===== src/rtl/osc_rst_pkg.sv =====
// Shared state encoding and sizing helpers for the oscillator-domain reset sequencer.
package osc_rst_pkg;

    typedef enum logic [2:0] {
        StHold     = 3'd0,
        StWaitLock = 3'd1,
        StStable   = 3'd2,
        StRun      = 3'd3,
        StStretch  = 3'd4
    } state_e;

    localparam int unsigned LossCntW = 8;

    // One counter width covers the stabilisation count, activity timer and stretch count.
    function automatic int unsigned cnt_width(input int unsigned a, input int unsigned b,
                                              input int unsigned c);
        int unsigned m;
        m = a;
        if (b > m) m = b;
        if (c > m) m = c;
        if (m < 2) return 1;
        return $clog2(m);
    endfunction

endpackage


===== src/rtl/osc_sync_bit.sv =====
// Multi-flop synchroniser for a single asynchronous bit, with synchronous clear.
module osc_sync_bit #(
    parameter int unsigned SyncStages = 2
) (
    input  logic clk_i,
    input  logic clr_i,
    input  logic d_i,
    output logic q_o
);

    logic [SyncStages-1:0] sync_q;

    always_ff @(posedge clk_i) begin
        if (clr_i) begin
            sync_q <= '0;
        end else begin
            sync_q <= {sync_q[SyncStages-2:0], d_i};
        end
    end

    assign q_o = sync_q[SyncStages-1];

endmodule


===== src/rtl/osc_clk_reset_sequencer.sv =====
// Releases system reset once the CCC PLL is locked and its output is toggling, and re-asserts
// it (recording a fault) on lock loss, activity loss or a software request.
module osc_clk_reset_sequencer
    import osc_rst_pkg::*;
#(
    parameter int unsigned LOCK_STABLE_CYCLES = 1024,
    parameter int unsigned ACT_TIMEOUT        = 64,
    parameter int unsigned RST_STRETCH        = 16,
    parameter int unsigned SYNC_STAGES        = 2
) (
    input  logic                CLK,
    input  logic                RESET,
    input  logic                PLL_LOCK,
    input  logic                CCC_TOGGLE,
    input  logic                SW_RESET_REQ,
    input  logic                FAULT_CLR,
    output logic                SYS_RESET_N,
    output logic                FABRIC_READY,
    output logic                FAULT,
    output logic [2:0]          STATE,
    output logic [LossCntW-1:0] LOCK_LOSS_CNT
);

    localparam int unsigned CntW = cnt_width(LOCK_STABLE_CYCLES, ACT_TIMEOUT + 1, RST_STRETCH);
    localparam logic [CntW-1:0] StableLast  = CntW'(LOCK_STABLE_CYCLES - 1);
    localparam logic [CntW-1:0] StretchLast = CntW'(RST_STRETCH - 1);
    localparam logic [CntW-1:0] ActMax      = CntW'(ACT_TIMEOUT);

    logic lock_s;
    logic tog_s;
    logic tog_prev_q;
    logic tog_edge;
    logic act_lost;

    logic [CntW-1:0]     act_timer_q;
    logic [CntW-1:0]     cnt_q;
    state_e              state_q;
    logic                sys_rst_n_q;
    logic                ready_q;
    logic                fault_q;
    logic [LossCntW-1:0] loss_cnt_q;

    osc_sync_bit #(
        .SyncStages(SYNC_STAGES)
    ) u_sync_lock (
        .clk_i(CLK),
        .clr_i(RESET),
        .d_i  (PLL_LOCK),
        .q_o  (lock_s)
    );

    osc_sync_bit #(
        .SyncStages(SYNC_STAGES)
    ) u_sync_tog (
        .clk_i(CLK),
        .clr_i(RESET),
        .d_i  (CCC_TOGGLE),
        .q_o  (tog_s)
    );

    assign tog_edge = tog_s ^ tog_prev_q;
    assign act_lost = (act_timer_q == ActMax);

    // Activity timer runs in every state; only STABLE and RUN act on it.
    always_ff @(posedge CLK) begin
        if (RESET) begin
            tog_prev_q  <= 1'b0;
            act_timer_q <= '0;
        end else begin
            tog_prev_q <= tog_s;
            if (tog_edge) begin
                act_timer_q <= '0;
            end else if (!act_lost) begin
                act_timer_q <= act_timer_q + CntW'(1);
            end
        end
    end

    always_ff @(posedge CLK) begin
        if (RESET) begin
            state_q     <= StHold;
            cnt_q       <= '0;
            sys_rst_n_q <= 1'b0;
            ready_q     <= 1'b0;
            fault_q     <= 1'b0;
            loss_cnt_q  <= '0;
        end else begin
            ready_q <= sys_rst_n_q;
            // A fault set further down wins over a coincident clear.
            if (FAULT_CLR) fault_q <= 1'b0;
            unique case (state_q)
                StHold: state_q <= StWaitLock;
                StWaitLock: begin
                    cnt_q <= '0;
                    if (lock_s) state_q <= StStable;
                end
                StStable: begin
                    if (!lock_s || act_lost) begin
                        state_q <= StWaitLock;
                    end else if (cnt_q == StableLast) begin
                        state_q     <= StRun;
                        sys_rst_n_q <= 1'b1;
                    end else begin
                        cnt_q <= cnt_q + CntW'(1);
                    end
                end
                StRun: begin
                    if (!lock_s || act_lost || SW_RESET_REQ) begin
                        state_q     <= StStretch;
                        sys_rst_n_q <= 1'b0;
                        cnt_q       <= '0;
                        if (!lock_s) begin
                            fault_q <= 1'b1;
                            if (loss_cnt_q != '1) loss_cnt_q <= loss_cnt_q + LossCntW'(1);
                        end
                        if (act_lost) fault_q <= 1'b1;
                    end
                end
                StStretch: begin
                    if (cnt_q == StretchLast) begin
                        state_q <= StWaitLock;
                    end else begin
                        cnt_q <= cnt_q + CntW'(1);
                    end
                end
                default: state_q <= StHold;
            endcase
        end
    end

    assign SYS_RESET_N   = sys_rst_n_q;
    assign FABRIC_READY  = ready_q;
    assign FAULT         = fault_q;
    assign STATE         = state_q;
    assign LOCK_LOSS_CNT = loss_cnt_q;

endmodule


===== config.mk =====
export PLATFORM = asap7
export DESIGN_NAME = osc_clk_reset_sequencer
export DESIGN_NICKNAME = d
export VERILOG_FILES = /design/src/rtl/osc_rst_pkg.sv /design/src/rtl/osc_sync_bit.sv /design/src/rtl/osc_clk_reset_sequencer.sv
export SDC_FILE = /design/constraint.sdc
export NUM_CORES = 1
export LEC_CHECK = 0
export BUFFER_PORTS_ARGS = -buffer_cell BUFx2_ASAP7_75t_R
export CAP_MARGIN = 25
export CORE_MARGIN = 1
export CORE_UTILIZATION = 30
export CORNER = TC
export CTS_BUF_LIST = BUFx8_ASAP7_75t_R
export DETAILED_ROUTE_END_ITERATION = 16
export PLACE_DENSITY = 0.59
export SLEW_MARGIN = 25
export SYNTH_ARGS = -nofsm -noshare
export SYNTH_HDL_FRONTEND = slang
export SYNTH_SLANG_ARGS = --single-unit

===== constraint.sdc =====
# times in ps, capacitances in fF
create_clock -name CLK -period 320 [get_ports CLK]
set_input_delay 32 -clock CLK [delete_from_list [all_inputs] [get_ports CLK]]
set_output_delay 32 -clock CLK [all_outputs]
set_load 0.5 [all_outputs]

; ---- Word level (Yosys, flattened, before mapping)
; Index checks and enable logic that the tools add are counted.
; W data, S select, Z words.
[totals]
input_bits = 6
ff_bits = 39
elab_cells = 62
output_inout_bits = 14
[classes]
n_eq_ne = 16
mux = 20
addsub = 3
bitwise = 2
n_reduce_logical = 11
[ops]
columns = operator, count
row1 = $mux W10, 4
row2 = $pmux W10 S4, 1
row3 = $add A10 B1 Y10 const B, 2
row4 = $mux W3, 5
row5 = $pmux W3 S5, 1
row6 = $ne A2 B2 Y1 const B, 6
row7 = $reduce_and A4 Y1, 3
row8 = $eq A10 B10 Y1 const B, 1
row9 = $eq A10 B4 Y1 const B, 1
row10 = $eq A10 B7 Y1 const B, 1
row11 = $add A8 B1 Y8 const B, 1
row12 = $mux W1, 8
row13 = $ne A8 B8 Y1 const B, 1
row14 = $eq A3 B2 Y1 const B, 2
row15 = $reduce_and A5 Y1, 1
row16 = $reduce_bool A4 Y1, 1
row17 = $eq A3 B1 Y1 const B, 1
row18 = $eq A3 B3 Y1 const B, 1
row19 = $logic_not A3 Y1, 1
row20 = $ne A3 B3 Y1 const B, 1
row21 = $logic_or A1 B1 Y1, 2
row22 = $ne A2 B1 Y1 const B, 1
row23 = $pmux W1 S2, 1
row24 = $reduce_bool A2 Y1, 1
row25 = other kinds (4), 4

; ---- Depth between registers and ports, before layout
; Gate-level depths: netlist (run 1).
[depth]
word_depth = 5
depth_mapped = 8
mapped_depth_nobuf = 6

; ---- Cells and area by module
; From an unflattened synthesis (run 1), not the netlist that was laid out.
[hier_totals]
hier_cells = 252
area_unflattened_um2 = 31.959
[by_module_without_submodules]
columns = mod, area_per_inst_um2, seq_area_each_um2, instances, cells_per_inst
row1 = osc_clk_reset_sequencer, 30.122, 10.206, 1, 240
row2 = osc_sync_bit, 0.919, 0.583, 2, 6

; ---- Worst setup path before layout (run 1)
; Ideal clock, no wire load.
[synth_timing]
kind = reg-to-reg
from = reg cnt_q[0]
to = reg cnt_q[1]
synth_period_minus_slack_ps = 292.9
n_path_buf = 1
setup_ps = 20.4
path_stages_with_launch = 8
required_time_ps = 299.6
setup_slack_ps = 27.1
arrival_time_ps = 272.5
cell_sequence = DFFHQNx1 OR4x1 OR5x1 AOI22x1 AO221x2 BUFx6f AO21x1 AO32x2
[synth_between]
elab_chain_cells = 4
word_cells_on_any_way = 10
cone_classes = add/sub: 1 / eq/ne: 4 / mux: 4 / reduce/logical: 1
[synth_lines]
columns = item, line
row1 = "start, declared", osc_clk_reset_sequencer.sv:36  ; logic [CntW-1:0] cnt_q;
row2 = "start signal, assigned", osc_clk_reset_sequencer.sv:104  ; cnt_q <= cnt_q + CntW'(1);
row3 = "start signal, assigned", osc_clk_reset_sequencer.sv:123  ; cnt_q <= cnt_q + CntW'(1);
row4 = $add A10 B1 Y10, "osc_clk_reset_sequencer.sv:104, osc_clk_reset_sequencer.sv:123"
row5 = $mux W10, osc_clk_reset_sequencer.sv:100  ; end else if (cnt_q == StableLast) begin
row6 = $mux W10, osc_clk_reset_sequencer.sv:98  ; if (!lock_s || act_lost) begin
row7 = $pmux W10 S4, osc_clk_reset_sequencer.sv:91  ; unique case (state_q)
; Parallel ways exist; a longest one is shown, timed or not. The select of a mux whose other input is x is not followed.
; A chain may end at the register's enable or synchronous reset.

; ---- Worst setup path after layout (run 1)
[layout_timing]
from = reg cnt_q[2]
to = reg cnt_q[7]
; Same word-level chain as after synthesis.

==> results of run 1 <==
==> layout make-up <==
type	instances	share of cell area [%]
multi-input combinational	140	43.82
timing repair buffer	30	7.230
clock inverter	2	0.3944
sequential	39	34.18
inverter	38	5.083
tap	70	6.135
clock buffer	6	3.155
==> placed cells by master, fill, tap and decap left out, drive strengths merged, types with 3 or more instances in the layout <==
| cell type | netlist | routed |
|---|---|---|
| AND3 | 20 | 20 |
| INV | 38 | 40 |
| NOR2 | 9 | 9 |
| OR4 | 5 | 5 |
| OR5 | 3 | 3 |
| AND2 | 16 | 16 |
| OR2 | 4 | 4 |
| DFFHQN | 39 | 39 |
| NAND2 | 12 | 12 |
| OR3 | 16 | 16 |
| AND5 | 3 | 3 |
| BUF | 9 | 36 |
| AOI21 | 3 | 3 |
| AO32 | 11 | 11 |
| AO21 | 14 | 14 |
| XNOR2 | 7 | 7 |
| AOI22 | 3 | 3 |
==> metrics by stage <==
stage | util (%) | hold slack (ps) | worst slack [ps] | instance area (µm²) | power (mW)
detailed placement | 35.07 | 49.92 | 14.58 | 32.03 | 0.2779
CTS | 36.36 | 2.130 | 10.95 | 33.21 | 0.3914
finish | 36.42 | 2.237 | 17.18 | 33.27 | 0.3910
global placement | 35.07 | 49.78 | 15.02 | 32.03 | 0.2777
global route | 36.42 | 1.378 | 7.107 | 33.27 | 0.4033
floorplan | - | 38.05 | 27.11 | 28.36 | 0.2648
==> flip-flops by register name, summed over array words and instances (netlist names) <==
signal	flops
tog_prev_q	1
u_sync_tog.sync_q	2
SYS_RESET_N	1
FABRIC_READY	1
LOCK_LOSS_CNT	8
FAULT	1
STATE	3
u_sync_lock.sync_q	2
cnt_q	10
act_timer_q	10
==> path summary, 6_finish.rpt <==
| kind | slack, ps | end | depth (start not counted) |
|---|---|---|---|
| max | 17 | cnt_q[7] | 7 |
| min | 2 | u_sync_lock.sync_q[0] | 2 |
| max reg2reg | 17 | cnt_q[7] | 7 |
| min reg2reg | 50 | u_sync_tog.sync_q[1] | 1 |
==> cells in the mapped netlist <==
cell	number	area (µm²)
AND5x1_ASAP7_75t_R	2	0.2333
AND2x2_ASAP7_75t_R	15	1.312
INVx2_ASAP7_75t_R	2	0.1166
AO32x1_ASAP7_75t_R	2	0.2333
OR4x1_ASAP7_75t_R	5	0.5103
OR5x1_ASAP7_75t_R	3	0.3499
AND5x2_ASAP7_75t_R	1	0.2916
OA21x2_ASAP7_75t_R	2	0.2041
OA211x2_ASAP7_75t_R	2	0.2333
AND4x1_ASAP7_75t_R	2	0.2041
AND3x1_ASAP7_75t_R	20	1.750
BUFx3_ASAP7_75t_R	3	0.2624
XNOR2x2_ASAP7_75t_R	7	1.123
XOR2x2_ASAP7_75t_R	2	0.3208
AOI22x1_ASAP7_75t_R	3	0.4374
NAND2x1_ASAP7_75t_R	12	1.050
AO21x1_ASAP7_75t_R	13	1.137
NOR3x1_ASAP7_75t_R	1	0.1604
AO21x2_ASAP7_75t_R	1	0.1021
NOR2x1_ASAP7_75t_R	9	0.7873
AND2x4_ASAP7_75t_R	1	0.1458
AO32x2_ASAP7_75t_R	9	1.181
BUFx6f_ASAP7_75t_R	1	0.1458
AO22x1_ASAP7_75t_R	2	0.2624
AO221x2_ASAP7_75t_R	1	0.1604
DFFHQNx1_ASAP7_75t_R	39	11.37
OR3x1_ASAP7_75t_R	16	1.400
BUFx2_ASAP7_75t_R	5	0.3645
INVx1_ASAP7_75t_R	36	1.575
OR2x2_ASAP7_75t_R	4	0.3499
AOI21x1_ASAP7_75t_R	3	0.3499
OAI21x1_ASAP7_75t_R	2	0.2333
==> power by group through the flow <==
stage               Combinational, mW  Sequential (mW)  Clock, mW
finish                          0.109            0.166      0.116
global route                    0.115            0.166      0.122
CTS                             0.108            0.166      0.118
detailed placement              0.107            0.171          0
global placement                0.107            0.171          0
floorplan                       0.100            0.165          0
==> critical path, delay by kind of cell (launching register included) <==
family                 cells  cell delay (ps)
and+or+nand+nor            2              104
AOI/OAI and AO/OA          4              100
DFF                        1               60
buffers and inverters      1               25
==> per-layer routing <==
metal | vias to the layer above | global-route usage [%]
M1 | 826 | -
M2 | 1030 | 10.23
M3 | 64 | 8.369
M4 | 9 | 1.764
M5 | 0 | 1.400
M6 | 0 | 0
M7 | - | 0
==> kinds of logic after synthesis <==
logic type,after synthesis,share of synthesized area (%)
AND/OR/NAND/NOR,91,30.13
buffers and inverters,47,8.689
AO/OA/AOI/OAI,40,15.99
flip-flops,39,40.10
XOR/XNOR,9,5.090
==> flow_results.org, run 1 <==
** Power
- In this run, the combinational gates consume 27.9% of the power.
- Net load switching power :: 113.6 µW
- The internal power of the cells totals 277.4 µW.
- Power per Cell Area :: 11750 nW/µm²
- Switching fraction of total power :: 29.06%
- Registers are responsible for 42.4% of the overall power.
- The worst-case IR drop observed on VDD is 0.004053 V.
- Part of the power in the clock network :: 29.7%
- Leakage power :: 30.59 nW

** Clocking
- Clk sinks :: 39
- The root buffer cell chosen for the clock tree is BUFx8_ASAP7_75t_R.
- Number of buffers on the longest clock path :: 2
- TritonCTS built the clock tree.
- Post-CTS repair changed the size of 0 cells.
- After clock tree synthesis, the flow added hold-fix buffers numbering 0.
- Register clock-pin slew on the reported worst setup and hold paths :: 16 ps
- Number of buffers inserted during clock tree synthesis :: 5
- The H-tree was split into 2 levels.
- In this run the post-CTS setup repair buffer count came out at 0.
- Worst-Skew Late Latency :: 48 ps

** Detailed routing
- In the routed design, unresolved DRC markers number 0.
- Number of routed nets with antenna violations :: 0
- After detailed routing, the wire length on M2 is 210 µm.
- The final layout contains routed wiring with a total length of 475 µm.
- Routed M4 length :: 33 µm
- DRC marker count from the first detailed-route iteration :: 29
- The first detailed-routing pass took 3 iterations.
- Vias per cell :: 5.935
- The detailed router used layers up to and including M5.
- For this block, the via count after detailed routing is 1929.
- Routed length per instance :: 1.462 µm
- M3 routed WL :: 223 µm

** Timing
- For the pin with the worst max-slew slack, the measured transition is 78.83 ps.
- Setup_tns :: 0 ps
- Timing would allow up to 3302 MHz.
- Max-slew violation total from the final report :: 0
- Post-route minimum period :: 302.8 ps
- Setup violations remaining at the end of the flow were counted as 0.
- Fin crit share :: 94.63%
- Setup repair after global routing left no endpoint under its margin.
- Skew final :: 2.380 ps
- The count of endpoints failing hold in the final timing report is 0.
- Max-slew headroom :: 75.37%

** Die
- For this configuration, the core starts out at a cell density of 31.05%.
- Total die area :: 137.4 µm²
- Vertical extent of the die :: 11.72 µm
- IO Pins :: 20
- Row count :: 35
- The floorplan step defined a core boundary enclosing 91.34 µm².
- Die width :: 11.72 µm

** Worst setup path
- In this design, the stage delay of the slowest critical-path cell is 60 ps.
- The slowest stage of the critical path belongs to the cell DFFHQNx1_ASAP7_75t_R.
- Arrival time reported for the critical path endpoint :: 339 ps
- The worst setup path is of the reg2reg kind.
- CP Max Fanout :: 7
- STA classifies the critical path endpoint as a flip-flop.
- Tracing the worst setup path back leads to its startpoint at cnt_q[2].
- Data on the critical path is required at its endpoint by 356 ps.
- Cell breakdown of the critical path :: OR4x1 > OR5x1 > AOI22x1 > AO221x2 > BUFx6f > AO21x1 > AO32x2
- In this run the critical register-to-register path is launched from cnt_q[2].
- The worst setup path is launched from a flip-flop.

** Synthesis
- Number of distinct library cell variants in the gate-level netlist after synthesis :: 32
- Sequential elements use 40.10% of the synthesized area.
- Post-Syn Area :: 28.36 µm²
- Post-synthesis cell count :: 226
- For this run, the number of Yosys warnings is 1.
- Mean instance size in the synthesized netlist :: 0.1255 µm²
- The synthesized design contains 39 register bits.
- The number of nets in the synthesized netlist is 232.

** GRT
- The via count of the first global-routing pass was 1794.
- Global-route wire length before repair :: 799 µm
- Entering global routing, the biggest net connects 29 pins.
- Residual overflow from global routing :: 0
- Total routing usage reported by global routing :: 4.451%

** Min path
- In this run the most critical hold path is launched from PLL_LOCK.
- Hold crit path type :: in2reg

** Placed design
- Count of buffers from port buffering :: 19
- DP Cell Count :: 317
- Post-DP HPWL :: 360.9 µm
- Routability Congestion :: 0.5118

** Cells and area
- In the final layout, the share of cells above drive strength 1 is 33.73%.
- Register area :: 11.37 µm²
- Number of antenna repair diodes :: 0
- The layout has 432 filler cells.
- Count of placed standard cells in the final layout, fillers left out :: 325
- Number of nets in the layout :: 260
- Synthesis-to-finish area growth :: 17.33%
- The multi-input combinational cells in the finished layout cover a total of 14.58 µm².

** Outcome
- Result of the run :: completed

** Job
- Across the run, the number of max-cap violations was 0.
Power figures use the tool's default switching activity.
==> inputs of run 2 (changes only) <==
Settings changed: REMOVE_ABC_BUFFERS from default to 1.
==> run 2 against run 1 <==
Count of clock-buffer cells in the layout stayed put. Power is 0.56% higher. Combinational power hardly changed. Largest cell class unchanged.
==> flow_results.org, run 2 (synthesized netlist as in run 1, its figures left out) <==
** Outcome
- Result of the run :: completed

** Detailed routing
- For this run, design rule violations remaining after detail routing come to 0.
- Dividing the detail-routed via count by the number of cells gives 6.009.
- Overall routed net length :: 490 µm
- Number of routed nets with antenna violations :: 0
- Routed length per instance :: 1.498 µm
- For this block, the via count after detailed routing is 1965.
- DRC marker count from the first detailed-route iteration :: 62
- The first TritonRoute pass finished after 4 iterations.

** Worst setup path
- On the worst path, the slowest cell contributes a delay of 60 ps.
- The slowest stage of the critical path belongs to the cell DFFHQNx1_ASAP7_75t_R.
- CP Max Fanout :: 6
- Setup slack of the most critical reg-to-reg path :: 11 ps
- The worst register-to-register path has a depth of 7.
- The critical path starts at cnt_q[2].
- Worst R2R Start :: cnt_q[2]
- The endpoint identified for the worst register-to-register timing path is cnt_q[8].
- Cell breakdown of the critical path :: OR4x1 > OR5x1 > AOI22x1 > AO221x2 > BUFx6f > AO21x1 > AO32x2
- The number of buffers and inverters on the critical path is 1.
- In this run the number of cells on the critical path is 7.
- Among cell families on the critical path, the largest total delay comes from simple AND/OR/NAND/NOR gates.
- CP endpoint kind :: flip-flop
- STA puts the critical path data required time at 356 ps.
- Critical path launch point type :: flip-flop
- In this run the worst setup path terminates at cnt_q[8].
- For the worst setup path, the data arrival time is 344 ps.
- The critical path is of the reg2reg type.

** Clocking
- Counting the buffers created by CTS gives 5.
- The clock passes through at most 2 buffers.
- Register clock-pin slew on the reported worst setup and hold paths :: 17 ps
- TritonCTS built the clock tree.
- CTS saw 39 sinks.
- Worst-Skew Late Latency :: 48 ps
- The H-tree was split into 2 levels.
- Root Driver :: BUFx8_ASAP7_75t_R

** Timing
- Post-route minimum period :: 308.6 ps
- In the post-route analysis, the smallest setup slack over all paths is 11.43 ps.
- Hold is met by 4.415 ps.
- Of the available clock period, the critical path in the final layout requires 96.43%.
- Highest achievable clock rate :: 3241 MHz
- Clock skew on the completed layout was measured at 3.466 ps.
- Worst Max-Slew Pin Slew :: 77.52 ps
- Adding up every negative setup slack in the final design gives 0 ps.
- Setup repair after global routing missed its margin :: false
- Total setup violations reported at the end of the flow :: 0
- The number of slew-limit violations in the final report was 0.
- The count of endpoints failing hold in the final timing report came to 0.
- Max-slew headroom :: 75.78%

** Die
- For this design the top-level I/O count stands at 20.
- The die is 11.72 µm wide.
- Area inside the core boundary :: 91.34 µm²
- Vertical extent of the die :: 11.72 µm
- Row generation in the floorplan step produced 35 rows.
- For this configuration, the core starts out at a cell density of 31.05%.
- The die covers 137.4 µm².

** Cells and area
- Number of antenna repair diodes :: 0
- The library cell used most frequently in the layout, excluding fill and tap cells, is DFFHQNx1_ASAP7_75t_R.
- Synthesis-to-finish area growth :: 17.89%
- In the layout the commonest cells are 39 x DFFHQNx1_ASAP7_75t_R, 36 x INVx1_ASAP7_75t_R, 20 x AND3x1_ASAP7_75t_R, 20 x BUFx2_ASAP7_75t_R, 16 x OR3x1_ASAP7_75t_R.
- Measured on the finished design, the core utilization comes to 36.60%.
- After the last flow step, the layout net total stands at 262.
- Cells with a size suffix above 1 make up 34.24% of the layout.

** GRT
- For this run the aggregate overflow at the end of global routing stands at 0.
- In the global route stage, overall resource usage came out at 4.462%.
- Maximum number of pins on one net before global-route repair :: 29
- Global-route wire length before repair :: 802 µm
- Via count of the first global-routing pass :: 1816

** Power
- The analysis attributes to cell leakage a power of 30.74 nW.
- Post-layout total power :: 393.2 µW
- IR analysis of the VDD net gives a maximum drop of 0.003318 V.
- Power per Cell Area :: 11760 nW/µm²

** Placed design
- Post-DP HPWL :: 359.4 µm
- Worst-case setup slack after placement :: 14.00 ps
- Routability-driven placement finished with a final weighted congestion of 0.5446.
- Count of buffers from port buffering :: 19

** Min path
- The tightest min-delay check is of the in2reg type.

** Job
- Number of max-capacitance violations reported :: 0
run 2: changes by cell type in the layout (fill, tap and decap cells not counted), sizes merged:
cell,previous run,this run
BUF,36,38
run 2: repair_timing:
item                                   4_1_cts  5_1_grt
setup endpoints to repair                    0        7
setup buffers                                0        0
hold buffers                                 0        1
endpoints found under the hold margin        0        1
resized for setup                            0        1
run 2: how the worst min path moves through the flow:
stage,startpoint,to,slack [ps],cells past startpoint
after floorplan,RESET,FABRIC_READY,27,1
after global placement,u_sync_tog.sync_q[0],u_sync_tog.sync_q[1],50,1
after detailed placement,u_sync_lock.sync_q[0],u_sync_lock.sync_q[1],50,1
after CTS,CCC_TOGGLE,u_sync_tog.sync_q[0],2,2
after global routing,PLL_LOCK,u_sync_lock.sync_q[0],4,2
final,PLL_LOCK,u_sync_lock.sync_q[0],4,2
run 2: area by class of cell:
cell class	instances	area [µm²]
clock buffer	6	1.050
clock inverter	2	0.1312
fill	453	57.91
inverter	38	1.691
multi-input combinational	140	14.58
sequential	39	11.37
tap	70	2.041
timing repair buffer	32	2.566
run 2: power breakdown:
part           switching [mW]  leakage, nW  total [mW]  internal [mW]
combinational          0.0533         20.6       0.111         0.0581
sequential            0.00956         8.59       0.165          0.155
clock                  0.0512         1.56       0.117         0.0657
run 2: per-layer routing:
layer  wire [µm]  GRT usage [%]  vias up
M7             0              0        -
M6             0              0        0
M5            11          1.522        0
M4            34          1.675       12
M3           229          8.436       74
M2           214          10.20     1049
M1             -              -      830
run 2: through the flow:
step	std cells	area, µm²
2_1_floorplan	217	27.59
6_report	327	33.43
4_1_cts	326	33.30
3_3_place_gp	318	32.12
5_1_grt	327	33.43
3_5_place_dp	318	32.12
